===== src/rtl/mips_pkg.sv =====
// Shared MIPS front-end definitions: control-flow encodings, fetch FSM states
// and the default reset vector.
package mips_pkg;

   localparam logic [1:0] BR_COND = 2'b00;
   localparam logic [1:0] BR_J    = 2'b01;
   localparam logic [1:0] BR_JR   = 2'b10;
   localparam logic [1:0] BR_RSVD = 2'b11;

   typedef logic [1:0] state_t;

   localparam state_t RESET = 2'd0;
   localparam state_t FETCH = 2'd1;
   localparam state_t HOLD  = 2'd2;
   localparam state_t DRAIN = 2'd3;

   localparam logic [31:0] RESET_PC_DEFAULT = 32'h0040_0000;

endpackage


===== src/rtl/branch_target.sv =====
// Combinational redirect target for beq/bne, j/jal and jr, plus the jr
// word-alignment check.
module branch_target
   import mips_pkg::*;
(
   input  logic [1:0]  br_type,
   input  logic [25:0] br_imm,
   input  logic [31:0] br_reg,
   input  logic [31:0] br_pc,
   output logic [31:0] target,
   output logic        misalign
);

   logic [31:0] seq_pc_s;
   logic [31:0] offset_s;

   assign seq_pc_s = br_pc + 32'd4;
   // 18-bit byte offset {imm16,2'b00}; bits 31..18 replicate imm[15]
   assign offset_s = {{14{br_imm[15]}}, br_imm[15:0], 2'b00};

   // Select the target for the presented control-flow kind
   always_comb begin
      target = seq_pc_s;
      case (br_type)
         BR_COND: target = seq_pc_s + offset_s;
         BR_J:    target = {seq_pc_s[31:28], br_imm, 2'b00};
         BR_JR:   target = {br_reg[31:2], 2'b00};
         default: target = seq_pc_s;
      endcase
   end

   assign misalign = (br_type == BR_JR) && (br_reg[1:0] != 2'b00);

endmodule


===== src/rtl/pc_sequencer.sv =====
// Instruction-fetch sequencer: owns the PC, fetches over req/ack, hands words
// to decode over valid/ready and applies redirects resolved in execute.
module pc_sequencer
   import mips_pkg::*;
#(
   parameter logic [31:0] RESET_PC = RESET_PC_DEFAULT
)
(
   input  logic        clk,
   input  logic        rst,
   output logic        imem_req,
   output logic [31:0] imem_addr,
   input  logic        imem_ack,
   input  logic [31:0] imem_rdata,
   output logic [31:0] instr,
   output logic [31:0] instr_pc,
   output logic        instr_valid,
   input  logic        instr_ready,
   input  logic        br_valid,
   input  logic [1:0]  br_type,
   input  logic        br_taken,
   input  logic [25:0] br_imm,
   input  logic [31:0] br_reg,
   input  logic [31:0] br_pc,
   output logic [31:0] pc,
   output logic        misalign
);

   state_t      state_r;
   state_t      state_nxt_s;
   logic [31:0] pc_r;
   logic [31:0] pc_nxt_s;
   logic [31:0] instr_r;
   logic [31:0] instr_pc_r;
   logic        instr_valid_r;
   logic        imem_req_r;
   logic        misalign_r;
   logic        capture_s;
   logic        redirect_s;
   logic [31:0] target_s;
   logic        misalign_s;

   branch_target u_branch_target (
      .br_type  (br_type),
      .br_imm   (br_imm),
      .br_reg   (br_reg),
      .br_pc    (br_pc),
      .target   (target_s),
      .misalign (misalign_s)
   );

   assign redirect_s = br_valid &&
                       (((br_type == BR_COND) && br_taken) ||
                        (br_type == BR_J) || (br_type == BR_JR));

   // Next state and next PC; a redirect takes priority over ack/ready
   always_comb begin
      state_nxt_s = state_r;
      pc_nxt_s    = pc_r;
      capture_s   = 1'b0;
      case (state_r)
         RESET: begin
            state_nxt_s = FETCH;
         end
         FETCH: begin
            if (redirect_s) begin
               pc_nxt_s    = target_s;
               state_nxt_s = imem_ack ? FETCH : DRAIN;
            end else if (imem_ack) begin
               capture_s   = 1'b1;
               pc_nxt_s    = pc_r + 32'd4;
               state_nxt_s = HOLD;
            end else begin
               state_nxt_s = FETCH;
            end
         end
         HOLD: begin
            if (redirect_s) begin
               pc_nxt_s    = target_s;
               state_nxt_s = FETCH;
            end else if (instr_ready) begin
               state_nxt_s = FETCH;
            end else begin
               state_nxt_s = HOLD;
            end
         end
         DRAIN: begin
            // A late redirect retargets; the abandoned ack still ends the drain
            if (redirect_s) begin
               pc_nxt_s = target_s;
            end else begin
               pc_nxt_s = pc_r;
            end
            if (imem_ack) begin
               state_nxt_s = FETCH;
            end else begin
               state_nxt_s = DRAIN;
            end
         end
         default: begin
            state_nxt_s = RESET;
         end
      endcase
   end

   // State, PC and registered outputs
   always_ff @(posedge clk or posedge rst) begin
      if (rst) begin
         state_r       <= RESET;
         pc_r          <= RESET_PC;
         instr_r       <= 32'd0;
         instr_pc_r    <= 32'd0;
         instr_valid_r <= 1'b0;
         imem_req_r    <= 1'b0;
         misalign_r    <= 1'b0;
      end else begin
         state_r       <= state_nxt_s;
         pc_r          <= pc_nxt_s;
         instr_valid_r <= (state_nxt_s == HOLD);
         imem_req_r    <= (state_nxt_s == FETCH);
         misalign_r    <= br_valid && misalign_s;
         if (capture_s) begin
            instr_r    <= imem_rdata;
            instr_pc_r <= pc_r;
         end else begin
            instr_r    <= instr_r;
            instr_pc_r <= instr_pc_r;
         end
      end
   end

   assign imem_req    = imem_req_r;
   assign imem_addr   = pc_r;
   assign instr       = instr_r;
   assign instr_pc    = instr_pc_r;
   assign instr_valid = instr_valid_r;
   assign pc          = pc_r;
   assign misalign    = misalign_r;

endmodule


===== config.mk =====
export PLATFORM = ihp-sg13g2
export DESIGN_NAME = pc_sequencer
export DESIGN_NICKNAME = d
export VERILOG_FILES = /design/src/rtl/mips_pkg.sv /design/src/rtl/branch_target.sv /design/src/rtl/pc_sequencer.sv
export SDC_FILE = /design/constraint.sdc
export NUM_CORES = 1
export LEC_CHECK = 0
export BUFFER_PORTS_ARGS = -buffer_cell sg13g2_buf_4
export CORE_MARGIN = 35
export CORE_UTILIZATION = 25
export CTS_CLUSTER_DIAMETER = 60
export DETAILED_ROUTE_END_ITERATION = 16
export PLACE_DENSITY = 0.51
export SETUP_SLACK_MARGIN = 0.1
export SLEW_MARGIN = 20
export SYNTH_ARGS = -nofsm -noshare
export SYNTH_HDL_FRONTEND = slang
export SYNTH_SLANG_ARGS = --single-unit

===== constraint.sdc =====
create_clock -name clk -period 3.68 [get_ports clk]
set_clock_uncertainty 0.05 [all_clocks]
set_input_delay 0.552 -clock clk [delete_from_list [all_inputs] [get_ports clk]]
set_output_delay 0.552 -clock clk [all_outputs]
set_load 0.05 [all_outputs]

===== ihp-sg13g2_excerpts/config.mk =====
# Excerpt of ihp-sg13g2/config.mk
# The design's config.mk overrides what is set with ?=.
export DONT_USE_CELLS += \
sg13g2_lgcp_1 \
sg13g2_sighold \
sg13g2_slgcp_1 \
sg13g2_dfrbp_2
export MIN_ROUTING_LAYER    ?= Metal2
export MAX_ROUTING_LAYER    ?= Metal5

===== ihp-sg13g2_excerpts/tech.lef =====
# Excerpt of ihp-sg13g2/lef/sg13g2_tech.lef
LAYER Metal1
  TYPE ROUTING ;
  DIRECTION HORIZONTAL ;
  PITCH 0.42 ;
  WIDTH 0.16 ;
END Metal1
LAYER Metal2
  TYPE ROUTING ;
  DIRECTION VERTICAL ;
  PITCH 0.48 ;
  WIDTH 0.20 ;
END Metal2
LAYER Metal3
  TYPE ROUTING ;
  DIRECTION HORIZONTAL ;
  PITCH 0.42 ;
  WIDTH 0.20 ;
END Metal3
LAYER Metal4
  TYPE ROUTING ;
  DIRECTION VERTICAL ;
  PITCH 0.48 ;
  WIDTH 0.20 ;
END Metal4
LAYER Metal5
  TYPE ROUTING ;
  DIRECTION HORIZONTAL ;
  PITCH 0.42 ;
  WIDTH 0.20 ;
END Metal5
# Excerpt of ihp-sg13g2/lef/sg13g2_stdcell.lef
SITE CoreSite
  CLASS CORE ;
  SIZE 0.48 BY 3.78 ;
END CoreSite

===== ihp-sg13g2_excerpts/setRC.tcl =====
# Excerpt of ihp-sg13g2/setRC.tcl
# Resistance in kohm and capacitance in pF, per um of wire. Final timing uses extracted values instead.
set_layer_rc -layer Metal2 -resistance 2.53519E-03 -capacitance 1.69121E-04
set_layer_rc -layer Metal3 -resistance 1.54329E-03 -capacitance 1.82832E-04
set_layer_rc -layer Metal4 -resistance 6.31424E-04 -capacitance 1.66454E-04
set_layer_rc -layer Metal5 -resistance 6.84051E-04 -capacitance 8.57431E-05
set_wire_rc -signal -resistance 2.07259E-03 -capacitance 1.73072E-04
set_wire_rc -clock -resistance 2.48603E-03 -capacitance 1.44812E-04

===== ihp-sg13g2_excerpts/cells.lib =====
/* Parts of the Liberty data used for synthesis and timing (excerpt, values as in the source). It
   holds, for a selection of cell families, the type with the most total area after synthesis (run
   1). It also covers part of the worst setup path after layout (run 1). Delay tables are given for
   some arcs of that path. Everything else is left out. */
/* ihp-sg13g2/lib/sg13g2_stdcell_typ_1p20V_25C.lib */
library (sg13g2_stdcell_typ_1p20V_25C) {
  delay_model : table_lookup;
  capacitive_load_unit (1,pf);
  leakage_power_unit : "1pW";
  time_unit : "1ns";
  voltage_unit : "1V";
  nom_temperature : 25;
  nom_voltage : 1.2;
  operating_conditions (sg13g2_stdcell_typ_1p20V_25C) {
    process : 1;
    temperature : 25;
    voltage : 1.2;
  }
  lu_table_template (TIMING_DELAY_7x7ds1) {
    variable_1 : input_net_transition;
    variable_2 : total_output_net_capacitance;
  }
  cell (sg13g2_dfrbpq_1) {
    area : 48.9888;
    cell_leakage_power : 510.516;
    pin (Q) {
      direction : "output";
      function : "IQ";
    }
    pin (CLK) {
      direction : "input";
      capacitance : 0.00276968;
    }
    pin (D) {
      direction : "input";
      capacitance : 0.00141962;
    }
    pin (RESET_B) {
      direction : "input";
      capacitance : 0.00508666;
    }
    ff (IQ,IQN) {
      clear : "RESET_B'";
      clocked_on : "CLK";
      next_state : "D";
    }
  }
  cell (sg13g2_mux2_1) {
    area : 18.144;
    cell_leakage_power : 246.339;
    pin (X) {
      direction : "output";
      function : "(!S*A0)+(S*A1)";
    }
    pin (A0) {
      direction : "input";
      capacitance : 0.00278055;
    }
    pin (A1) {
      direction : "input";
      capacitance : 0.00288461;
    }
    pin (S) {
      direction : "input";
      capacitance : 0.00505031;
    }
  }
  cell (sg13g2_nand3_1) {
    area : 9.072;
    pin (Y) {
      direction : "output";
      function : "!(A*B*C)";
      timing () {
        related_pin : "B";
        timing_sense : negative_unate;
        timing_type : combinational;
        cell_rise (TIMING_DELAY_7x7ds1) {
          index_1 ("0.0186, 0.0966, 0.174, 0.3294, 0.6408, 1.263, 2.5074");
          index_2 ("0.001, 0.0234, 0.039, 0.0648, 0.108, 0.18, 0.3");
          values ( \
            "0.0295372, 0.0930953, 0.136422, 0.208544, 0.327595, 0.527243, 0.85908", \
            "0.057047, 0.136423, 0.18092, 0.252667, 0.372284, 0.571684, 0.903882", \
            "0.0721303, 0.171405, 0.220565, 0.294749, 0.414805, 0.614123, 0.946171", \
            "0.0919035, 0.226326, 0.287454, 0.373062, 0.500542, 0.702267, 1.03455", \
            "0.116275, 0.306293, 0.388494, 0.499949, 0.652717, 0.873069, 1.21365", \
            "0.142293, 0.409546, 0.527117, 0.676919, 0.880621, 1.15463, 1.53984", \
            "0.164137, 0.535143, 0.703779, 0.922972, 1.20536, 1.57533, 2.06682" \
          );
        }
      }
    }
    pin (A) {
      direction : "input";
      capacitance : 0.00287977;
    }
    pin (B) {
      direction : "input";
      capacitance : 0.00300949;
    }
    pin (C) {
      direction : "input";
      capacitance : 0.00297917;
    }
  }
  cell (sg13g2_o21ai_1) {
    area : 9.072;
    cell_leakage_power : 126.64;
    pin (Y) {
      direction : "output";
      function : "!((A1+A2)*B1)";
    }
    pin (A1) {
      direction : "input";
      capacitance : 0.00337155;
    }
    pin (A2) {
      direction : "input";
      capacitance : 0.0033406;
    }
    pin (B1) {
      direction : "input";
      capacitance : 0.00320963;
    }
  }
  cell (sg13g2_or2_1) {
    area : 9.072;
    pin (X) {
      direction : "output";
      function : "(A+B)";
      timing () {
        related_pin : "A";
        timing_sense : positive_unate;
        timing_type : combinational;
        cell_rise (TIMING_DELAY_7x7ds1) {
          index_1 ("0.0186, 0.0966, 0.174, 0.3294, 0.6408, 1.263, 2.5074");
          index_2 ("0.001, 0.0234, 0.039, 0.0648, 0.108, 0.18, 0.3");
          values ( \
            "0.0563667, 0.122341, 0.165774, 0.237463, 0.357008, 0.555979, 0.887581", \
            "0.0935304, 0.160028, 0.203514, 0.275138, 0.394738, 0.594669, 0.925671", \
            "0.117497, 0.184864, 0.228309, 0.299867, 0.419418, 0.618627, 0.95038", \
            "0.152188, 0.221451, 0.264793, 0.336617, 0.45612, 0.655116, 0.987167", \
            "0.198737, 0.275622, 0.318411, 0.389313, 0.508599, 0.707384, 1.03908", \
            "0.261431, 0.350174, 0.393657, 0.464476, 0.583084, 0.781821, 1.1128", \
            "0.339497, 0.449747, 0.495955, 0.566761, 0.686559, 0.884863, 1.21571" \
          );
        }
      }
    }
    pin (A) {
      direction : "input";
      capacitance : 0.00246875;
    }
    pin (B) {
      direction : "input";
      capacitance : 0.00229712;
    }
  }
}

# Word level (Yosys, flattened, before mapping)
# Index checks and enable logic that the tools add are counted.
# word_totals
word_cells,45
ramBits,0
latchBits,0
romBits,0
output_inout_bits,131
n_memories,0
regBits,101
input_bits,130
# op_classes
n_div,0
eq_ne,9
mux,14
add_sub_neg,3
shift,0
magnitude_cmp,0
n_reduce_logical,12
bitwise,0
n_mul,0
# op_table
operator,count
$mux 32,3
$pmux 32 s3,1
$add 32x3->32 const B,2
$pmux 32 s2,1
$add 32x32->32,1
$mux 2,5
$eq 2x2->1 const B,4
$pmux 2 s4,1
$eq 2x1->1 const B,3
$logic_and 1x1->1,4
$logic_not 2->1,2
$reduce_bool 2->1,2
$mux 1,3
$ne 3x3->1 const B,1
$reduce_and 3->1,1
$logic_or 1x1->1,2
$ne 2x1->1 const B,1
$reduce_or 2->1,1

# Longest topological paths before layout
# Gate-level depths: netlist (run 1).
# logic_depth
ltp_word,8
ltp_mapped,18

# Hierarchy
# From an unflattened synthesis (run 1), not the netlist that was laid out.
# hier_totals
cells_unflattened,1029
hier_area_um2,14929.3
# by_module_without_submodules
mod,n_inst,cells_per_inst,area_each_um2
pc_sequencer,1,475,9065.6
branch_target,1,554,5863.7

# Worst setup path before layout (run 1)
# Ideal clock, no wire load.
# synth_path
path_type,input to register
from,input port br_pc[10]
to,"register pc_r[29], in the netlist imem_addr[29]"
stages,17
t_arrival_ps,2441
slack_ps,1070
setup_ps,119
cell_sequence,buf_16 and3_2 buf_8 nand4_1 nor2_2 buf_8 a21oi_1 a221oi_1 buf_2 nand2_2 a21o_2 buf_8 a21o_2 buf_8 a22oi_1 mux2_1 a21o_1
# synth_between
elab_chain_len,5
elab_cells_between_ends,6
# synth_rtl
item,line,rtl
"start, declared",pc_sequencer.sv:24,"input logic [31:0] br_pc,"
$add 32x3->32 (*),branch_target.sv:17,assign seq_pc_s = br_pc + 32'd4;
$add 32x32->32,branch_target.sv:25,BR_COND: target = seq_pc_s + offset_s;
$pmux 32 s3 (*),branch_target.sv:24,case (br_type)
"$mux 32, on equally long branches","pc_sequencer.sv:66, pc_sequencer.sv:78, pc_sequencer.sv:89",
$pmux 32 s2 (*),pc_sequencer.sv:61,case (state_r)
"end signal, assigned",pc_sequencer.sv:118,pc_r <= pc_nxt_s;
"end, declared",pc_sequencer.sv:31,logic [31:0] pc_r;
# Mark *: on every way between the ends. The rest lies on a longest branch, timed or not. The select of a mux whose other input is x is not followed.
# A chain may end at the register's enable or synchronous reset.

# Final worst setup path (run 1)
# layout_path
from,input port br_pc[3]
to,"register pc_r[25], in the netlist imem_addr[25]"
# The elaborated chain is that of the path after synthesis.

# Cells and area after synthesis (run 1), for the excerpt's cell types
# synth_cells_by_type
cell_type,count,area_um2
dfrbpq_1,101,4947.9
o21ai_1,119,1079.6
mux2_1,58,1052.4
nand3_1,51,462.7
or2_1,25,226.8
other types (33),823,8272.7
all cells,1177,16041.9

# Cell delays on the worst setup path of the routed design (run 1)
# With extracted wires. A load is pins plus wire; the timer also models wire resistance, so a delay can differ from the table's value at that load.
# layout_path_start
path_type,input to register
input_arrival_ns,0.5520
# layout_path_arcs
cell_type,pins,edges,wire_delay_in_ns,in_slew_ns,fanout,load_cap_pF,cell_delay_ns
buf_4,A -> X,rise -> rise,0.0001,0.0002,6,0.0299,0.0844
buf_1,A -> X,rise -> rise,0.0004,0.0443,6,0.0299,0.1444
nand4_1,B -> Y,rise -> fall,0.0004,0.1274,5,0.0256,0.3108
nor2_1,B -> Y,fall -> rise,0.0003,0.3046,6,0.0313,0.3357
or2_1,A -> X,rise -> rise,0.0002,0.3011,1,0.0040,0.1552
a221oi_1,C1 -> Y,rise -> fall,0.0000,0.0362,3,0.0145,0.0647
or2_1,A -> X,fall -> fall,0.0002,0.1299,1,0.0084,0.1528
a221oi_1,B2 -> Y,fall -> rise,0.0001,0.0436,5,0.0278,0.3550
buf_1,A -> X,rise -> rise,0.0008,0.3985,6,0.0204,0.2032
a21o_1,A1 -> X,rise -> rise,0.0001,0.0956,1,0.0046,0.1274
a221oi_1,A2 -> Y,rise -> fall,0.0000,0.0357,4,0.0223,0.1583
nor3_1,A -> Y,fall -> rise,0.0004,0.1853,1,0.0069,0.1741
mux2_1,S -> X,rise -> fall,0.0001,0.1295,1,0.0034,0.1881
nand3_1,B -> Y,fall -> rise,0.0000,0.0369,1,0.0028,0.0414
# layout_path_end
t_arrival_ns,3.0508
required_time_ns,3.8111
slack_ns,0.7603

==> flow_summary.ini, run 1 <==
[synthesis]
syn_area_mm2 = 0.0160
synthTopCellsByArea = dfrbpq_1 31%, o21ai_1 6.7%, mux2_1 6.6%
yosys.area.top_type = dfrbpq_1
synth-seq-area-share_pct = 30.8
synth_cell_type_count = 38
avgSynthCellArea_um2 = 13.6
mappedNetlistNets = 1307
yosys_warnings = 1
synth_top_area_share_pct = 30.8
syn_inst = 1177
synth_seq_cells = 101

[floorplan]
die_x_um = 323
core_mm2 = 0.0631
die_h_um = 323
die_area_mm2 = 0.105
num_rows = 66
tap_cells = 0
num_io_pins = 261
start_util_pct = 25.4

[power]
clkPwrFrac_pct = 15.2
p_sw_mw = 2.66
ir_drop_mv = 6.56
combinationalPowerShare_pct = 46.9
p_leak_nw = 2800
swShare_pct = 40.1
power_density_mw_per_mm2 = 331
power_frac_seq_pct = 37.9
p_int_mw = 3.97

[timing]
fin_crit_sh_pct = 79.3
setup_viol_count_final = 0
fin_crit_ps = 2920
finalSetupTns_ps = 0
relSlewSlack_pct = 84.1
rsz0062_at_grt = false
slew_viol_final = 0
worst_slew_pin_slew_ps = 398
max_freq_mhz = 343
drv_fanout = 1
finalHoldViolCount = 0

[route]
route.metal3.wl_um = 26900
drt_iter0_markers = 436
wirelength_um = 53000
route.metal4.wl_um = 812
ant_nets = 0
dr.pass1.iters = 5
wl_metal2_um = 25300
vias = 9344
vias_per_cell = 6.51
route.detailed.wl_per_inst_um = 36.9
drcViolationCount = 0

[worst_hold_path]
min_from = instr_pc[31]
hold_path.class = register to register
min_to = instr_pc[31]
holdPathStages = 2

[setup_path]
rrSetupSlack_ps = 1010
critPathMaxFanout = 6
critPathKind = input port to register
crit_arrival_ps = 3050
start_kind = input port
reg2reg_depth = 11
rr_startpoint = imem_addr[3]
critPathCaptureType = register
r2r_end = imem_addr[31]
required_ps = 3810

[clocking]
numCtsBuffers = 17
clockRootBuffer = buf_8
cts_resized = 0
clk_pin_slew_worst_paths_ps = 30
cts-hold-fix-buffers = 0
cts_buffer_depth = 2
cts_setup_buffers = 0
cts_max_level = 4
cts.sinks = 101
cts_tree = built
clk_latency_ps = 300

[layout]
finish.utilization_pct = 31.7
nets = 1556
n_antenna_cell = 0
drive_above_1_share_pct = 20.6
area_growth_pct = 24.8

[grt]
grt_max_degree = 17
gr-total-overflow = 0
grt_pass1_vias = 9710
grt_usage_pct = 6.46
antenna_found_initial = 0
grt_pass1_wl_um = 75100

[status]
status = complete, but fails checks
violations = fanout limit

[placed_design]
port_buffers = 260
gp_congestion = 0.581
dp_hpwl_um = 45600

[flow_run]
maxCapViolations = 0
critical path: stages:
cell	delay (ps)
buf_4	80
buf_1	140
nand4_1	310
nor2_1	340
or2_1	160
a221oi_1	60
or2_1	150
a221oi_1	360
buf_1	200
a21o_1	130
a221oi_1	160
nor3_1	170
mux2_1	190
nand3_1	40
cells by family (layout without fill, tap and decap cells):
logic type / after synthesis / in the layout / share of synthesized area, %
flip-flops: 101 / 101 / 30.8
buffers and inverters: 201 / 459 / 10.9
AND/OR/NAND/NOR: 446 / 446 / 25.6
AO/OA/AOI/OAI: 303 / 303 / 19.3
XOR/XNOR: 64 / 64 / 5.79
multiplexers: 62 / 62 / 7.51
through the flow:
stage	instance area, µm²	std cells	setup WS, ps	power [mW]	hold WS, ps
2_1_floorplan	16000	1177	1070	4.38	244
3_3_place_gp	19200	1407	531	5.66	225
3_5_place_dp	19200	1407	465	5.66	229
4_1_cts	20000	1435	779	6.70	238
5_1_grt	20000	1435	472	6.94	244
6_report	20000	1435	760	6.63	235
metal layers:
layer / vias to the layer above / global-route usage, % / share of wire [%]
Metal3: 164 / 11.7 / 51
Metal1: 4727 / - / -
Metal5: - / 0 / 0
Metal4: 0 / 0 / 1.5
Metal2: 4453 / 14.4 / 48
worst max path at each step:
stage	end	start	depth (start not counted)
floorplan	imem_addr[29]	br_pc[10]	17
global placement	imem_addr[24]	br_pc[4]	15
detailed placement	imem_addr[25]	br_pc[3]	14
CTS	imem_addr[24]	br_pc[3]	15
global route	imem_addr[31]	br_pc[3]	14
finish	imem_addr[25]	br_pc[3]	14
layout make-up:
class / count / area (µm²)
clock buffer: 17 / 749
clock inverter: 11 / 59.9
fill: 4273 / 43100
inverter: 58 / 316
multi-input combinational: 875 / 9350
sequential: 101 / 4950
timing repair buffer: 373 / 4600
registers in the layout (all words and copies together), names as in the netlist:
register,count
instr_valid,1
state_r,2
misalign,1
imem_addr,32
imem_req,1
instr_pc,32
instr,32
power by group through the flow:
| stage | clock (mW) | sequential (mW) | combinational (mW) |
|---|---|---|---|
| 2_1_floorplan | 0 | 3.21 | 1.17 |
| 3_3_place_gp | 0 | 2.51 | 3.15 |
| 3_5_place_dp | 0 | 2.53 | 3.13 |
| 4_1_cts | 1.03 | 2.52 | 3.15 |
| 5_1_grt | 1.07 | 2.57 | 3.30 |
| 6_report | 1.01 | 2.51 | 3.11 |
cells in the final DEF (no fill, tap or decap), drive strengths merged, types with 44 or more instances in the layout:
cell / instances
nor3: 44
buf: 390
xnor2: 49
dfrbpq: 101
nor2: 94
inv: 69
o21ai: 119
nand3: 51
a21oi: 96
mux2: 58
nand2: 80
synth_stat cells:
master    number
mux2_1        58
buf_1        106
dfrbpq_1     101
nor4_1        21
buf_8         12
nand4_1       33
nand3b_1       3
and3_2         1
nand3_1       51
xnor2_1       49
or2_1         25
nand2_2        2
nor3_2         4
buf_2         14
a21o_2         2
nor4_2         2
nor3_1        40
o21ai_1      119
nor2_2         2
nor2_1        92
nand2_1       78
buf_16         3
a21oi_2        3
a22oi_1       26
nand2b_1      12
inv_1         58
or3_1          5
a21o_1        27
and4_1        10
nor2b_1       10
mux4_1         4
xor2_1        15
a221oi_1      33
a21oi_1       93
buf_4          8
or4_1         11
and2_1        25
and3_1        19
Note: power is estimated with default switching activity, not from simulation.
==> run 2: changes to the inputs <==
--- a/config.mk
+++ b/config.mk
@@ -5,12 +5,13 @@
 export SDC_FILE = /design/constraint.sdc
 export NUM_CORES = 1
 export LEC_CHECK = 0
+export ABC_AREA = 1
 export BUFFER_PORTS_ARGS = -buffer_cell sg13g2_buf_4
 export CORE_MARGIN = 35
 export CORE_UTILIZATION = 25
 export CTS_CLUSTER_DIAMETER = 60
 export DETAILED_ROUTE_END_ITERATION = 16
-export PLACE_DENSITY = 0.51
+export PLACE_DENSITY = 0.54
 export SETUP_SLACK_MARGIN = 0.1
 export SLEW_MARGIN = 20
 export SYNTH_ARGS = -nofsm -noshare
==> constraint.sdc (replaced) <==
create_clock -name clk -period 2.5 [get_ports clk]
set_clock_uncertainty 0.05 [all_clocks]
set_input_delay 0.375 -clock clk [delete_from_list [all_inputs] [get_ports clk]]
set_output_delay 0.375 -clock clk [all_outputs]
set_load 0.05 [all_outputs]
==> run 2 against run 1 <==
Net effect: the run ends with fanout limit, setup timing unresolved; via count decreased by 11%; critical endpoint is now imem_addr[7]; sequential share of layout area about the same; routed wire length is 15% lower; critical path type is now register to register; register-to-register slack got worse by 1800 ps; cell area is 0.21% higher.
==> flow_summary.ini, run 2 <==
[floorplan]
core_mm2 = 0.0493
die_x_um = 295
die_h_um = 295
start_util_pct = 25.7
num_io_pins = 261
tap_cells = 0
num_rows = 58
die_area_mm2 = 0.0869

[placed_design]
dp_hpwl_um = 37600
placed_cells = 1404
port_buffers = 260
gp_congestion = 0.598

[timing]
relSlewSlack_pct = 86.7
max_freq_mhz = 307
worst_slew_pin_slew_ps = 334
slew_viol_final = 0
setup_viol_count_final = 16
finalHoldViolCount = 0
whs_ps = 169
fin_ws_ps = -757
finalSetupTns_ps = -5180
fin_crit_sh_pct = 130
drv_fanout = 1
fin_crit_ps = 3260
rsz0062_at_grt = true

[clocking]
cts-hold-fix-buffers = 0
clockRootBuffer = buf_8
clk_latency_ps = 310
cts_buffer_depth = 2
cts_max_level = 4
clk_pin_slew_worst_paths_ps = 30
numCtsBuffers = 17
cts.sinks = 101
cts_tree = built

[synthesis]
mappedNetlistNets = 1064
yosys.area.top_type = dfrbpq_1
synth_most_common_cell = nor2_1
synth_common_cells = 110 x nor2_1, 109 x nand2_1, 101 x dfrbpq_1, 86 x inv_1, 76 x a21oi_1
synthTopCellsByArea = dfrbpq_1 39%, nor2_1 6.3%, nand2_1 6.3%
synthFlopType = dfrbpq_1
synth_cell_type_count = 35
avgSynthCellArea_um2 = 13.5
synth_top_area_share_pct = 39.2
syn_inst = 934
syn_area_mm2 = 0.0126
yosys_warnings = 1
synth-seq-area-share_pct = 39.2
synth_seq_cells = 101

[setup_path]
crit_arrival_ps = 3380
required_ps = 2620
cp_common_cell = buf_1
max_stage_delay_ps = 190
critPathKind = register to register
reg2reg_depth = 43
start_kind = register
rrSetupSlack_ps = -760
r2r_end = imem_addr[7]
critPathSlowestCell = dfrbpq_2
critPathMaxFanout = 2
critPathCaptureType = register
rr_startpoint = imem_addr[2]

[power]
ir_drop_mv = 8.63
finalPower_mw = 9.57
p_leak_nw = 1960
power_density_mw_per_mm2 = 477

[worst_hold_path]
min_to = misalign
hold_path.class = input port to register
min_from = br_valid
holdPathStages = 3

[grt]
antenna_found_initial = 0
grt_pass1_vias = 8561
grt_usage_pct = 6.64
gr-total-overflow = 0
grt_max_degree = 17
grt_pass1_wl_um = 63500

[layout]
layout_commonest_cell = buf_1
finish.utilization_pct = 40.7
nets = 1665
layout_common_cells = 337 x buf_1, 261 x buf_4, 98 x dfrbpq_1
fillers = 3167
n_antenna_cell = 0
layout.cells.non_filler = 1544
area_growth_pct = 58.7
drive_above_1_share_pct = 30.1

[route]
ant_nets = 0
wirelength_um = 45300
drt_iter0_markers = 378
dr.pass1.iters = 4
route.detailed.wl_per_inst_um = 29.3
drcViolationCount = 0
vias_per_cell = 5.36
vias = 8275

[status]
status = complete, but fails checks
violations = fanout limit, setup timing

[flow_run]
maxCapViolations = 0
-- run 2: critical path, delay by kind of cell, from the launching register on --
kind | cells | cell delay, ps
compound gates | 3 | 210
buf+inv | 35 | 2340
xor+xnor | 1 | 90
flops | 1 | 190
simple gates | 4 | 260
-- run 2: kinds of logic (layout without fill, tap and decap cells) --
logic type	count (synthesis)	in the layout	share of synthesized area [%]
compound gates	179	179	13.6
xor+xnor	43	43	4.94
buf+inv	167	777	9.89
flops	101	101	39.2
mux	33	33	4.74
simple gates	411	411	27.7
-- run 2: stage by stage --
step,cell area [µm²],worst slack (ps)
floorplan,12700,-623
global placement,17900,-730
detailed placement,17900,-794
CTS,19400,-441
global route,20100,-951
finish,20100,-757
-- run 2: repair_timing --
item                       4_1_cts  5_1_grt
setup endpoints to repair       15       20
pin swaps                       20       49
gates cloned                     0        0
setup buffers                   70       42
resized for setup               28       90
-- run 2: routing by layer --
| metal | global-route usage (%) | routed length, µm |
|---|---|---|
| Metal2 | 15.3 | 23000 |
| Metal4 | 0.0787 | 975 |
| Metal5 | 0 | 0 |
| Metal3 | 11.5 | 21300 |
-- run 2: report_power, final --
part	switching (mW)	internal (mW)	total [mW]
clock network	0.522	0.973	1.50
registers	0.354	3.17	3.52
logic	2.86	1.69	4.55
-- run 2: worst max-delay path by stage --
| stage | start | to | slack (ps) |
|---|---|---|---|
| 6_report | imem_addr[2] | imem_addr[7] | -760 |
| 5_1_grt | imem_addr[2] | imem_addr[7] | -950 |
| 4_1_cts | br_pc[5] | imem_addr[31] | -440 |
| 3_5_place_dp | br_pc[5] | imem_addr[31] | -790 |
| 3_3_place_gp | br_pc[5] | imem_addr[31] | -730 |
| 2_1_floorplan | imem_addr[3] | imem_addr[31] | -620 |
-- run 2: area by class of cell --
| type | count | area, µm² | area share, % |
|---|---|---|---|
| multi-input cells | 666 | 6750 | 33.7 |
| repair buffers | 654 | 6970 | 34.8 |
| clock inverters | 11 | 59.9 | 0.298 |
| inverters | 95 | 570 | 2.84 |
| clock buffers | 17 | 749 | 3.74 |
| flip-flops and latches | 101 | 4950 | 24.7 |
==> run 3: changes to the inputs <==
--- a/config.mk
+++ b/config.mk
@@ -13,6 +13,7 @@
 export DETAILED_ROUTE_END_ITERATION = 16
 export PLACE_DENSITY = 0.54
 export SETUP_SLACK_MARGIN = 0.1
+export SKIP_CTS_REPAIR_TIMING = 1
 export SLEW_MARGIN = 20
 export SYNTH_ARGS = -nofsm -noshare
 export SYNTH_HDL_FRONTEND = slang
==> run 3 against run 2 <==
Net effect: the run still ends with fanout limit, setup timing unresolved; hold slack better by 4.3 ps; sequential cell count is the same; utilization down 1.2 points; non-clock buffer count decreased by 69; register-to-register slack better by 400 ps; routed wire length shrank 3.5%.
==> flow_summary.ini, run 3 (synthesis gave the netlist of run 2 again) <==
[setup_path]
rr_startpoint = imem_addr[3]
critPathMaxFanout = 3
crit_arrival_ps = 3080
critPathKind = input port to register
max_stage_delay_ps = 170
cp-startpoint = br_pc[5]
start_kind = input port
cp_top_family = simple AND/OR/NAND/NOR gates
required_ps = 2650
cp_num_buf_inv = 5
critPathSlowestCell = xnor2_1
critPathCaptureType = register

[grt]
grt_pass1_wl_um = 61400
antenna_found_initial = 0
grt_usage_pct = 6.43
grt_pass1_vias = 8272
grt_max_degree = 17
gr-total-overflow = 0

[floorplan]
die_area_mm2 = 0.0869
start_util_pct = 25.7
die_h_um = 295
tap_cells = 0
num_io_pins = 261
die_x_um = 295
core_mm2 = 0.0493
num_rows = 58

[placed_design]
placed_area_mm2 = 0.0179
gp_congestion = 0.598
dp_hpwl_um = 37600
port_buffers = 260

[clocking]
clk_latency_ps = 310
clockRootBuffer = buf_8
cts_max_level = 4
cts.sinks = 101
numCtsBuffers = 17
cts_tree = built
clk_pin_slew_worst_paths_ps = 30
cts_buffer_depth = 2

[power]
finalPower_mw = 9.50
p_leak_nw = 1990
power_density_mw_per_mm2 = 488
ir_drop_mv = 12.9

[layout]
n_antenna_cell = 0
stdcell_area_mm2 = 0.0195
layout_common_cells = 286 x buf_1, 261 x buf_4, 100 x dfrbpq_1
layout_commonest_cell = buf_1
area_growth_pct = 54.0
nets = 1596
drive_above_1_share_pct = 29.9

[route]
route.metal3.wl_um = 21000
ant_nets = 0
wl_metal2_um = 22100
wirelength_um = 43700
route.metal4.wl_um = 572
drcViolationCount = 0
vias_per_cell = 5.36
drt_iter0_markers = 354
route.detailed.wl_per_inst_um = 29.6
dr.pass1.iters = 4
vias = 7906

[status]
status = complete, but fails checks
violations = fanout limit, setup timing

[worst_hold_path]
hold_path.class = input port to register
min_from = br_valid

[timing]
fin_crit_sh_pct = 117
max_freq_mhz = 341
fin_ws_ps = -435
finalHoldViolCount = 0
finalSetupTns_ps = -3960
drv_fanout = 1
fin_crit_ps = 2930
rsz0062_at_grt = true
worst_slew_pin_slew_ps = 334
slew_viol_final = 0
setup_viol_count_final = 15
relSlewSlack_pct = 86.7
whs_ps = 173

[flow_run]
maxCapViolations = 0
## run 3: tightest hold or removal path: cells and delay by family
kind                   cells  cell delay (ps)
buffers and inverters      1               60
AOI/OAI and AO/OA          1               40
and+or+nand+nor            1               30
## run 3: layout make-up
| type | count | area [µm²] |
|---|---|---|
| fillers | 3207 | 29800 |
| multi-input cells | 666 | 6750 |
| repair buffers | 585 | 6390 |
| flip-flops and latches | 101 | 4950 |
| clock buffers | 17 | 749 |
| inverters | 95 | 564 |
| clock inverters | 11 | 59.9 |
## run 3: worst paths after layout
kind                                      end  slack [ps]  cells after the start
worst max-delay path            imem_addr[31]        -430                     31
worst min-delay path                 misalign         170                      3
worst max register to register  imem_addr[31]        -360                     35
worst min register to register    instr_pc[7]         260                      2
max in group asynchronous         instr_pc[7]        1430                      5
min in group asynchronous           instr[20]         270                      2
## run 3: metal layers
metal / GRT usage [%] / vias up / share of wire, %
Metal3: 11.4 / 93 / 48
Metal2: 14.6 / 3582 / 51
Metal1: - / 4229 / -
Metal4: 0 / 2 / 1.3
Metal5: 0 / - / 0.048
## run 3: per-stage QoR
| step | setup slack (ps) | util (%) | instances |
|---|---|---|---|
| finish | -435 | 39.5 | 1475 |
| floorplan | -623 | - | 934 |
| CTS | -516 | 38.1 | 1432 |
| global placement | -730 | 36.4 | 1404 |
| global route | -638 | 39.5 | 1475 |
| detailed placement | -794 | 36.4 | 1404 |
## run 3: report_power, final
part	switching, mW	internal [mW]
registers	0.353	3.16
logic	2.83	1.65
clock network	0.527	0.973
total	3.71	5.79
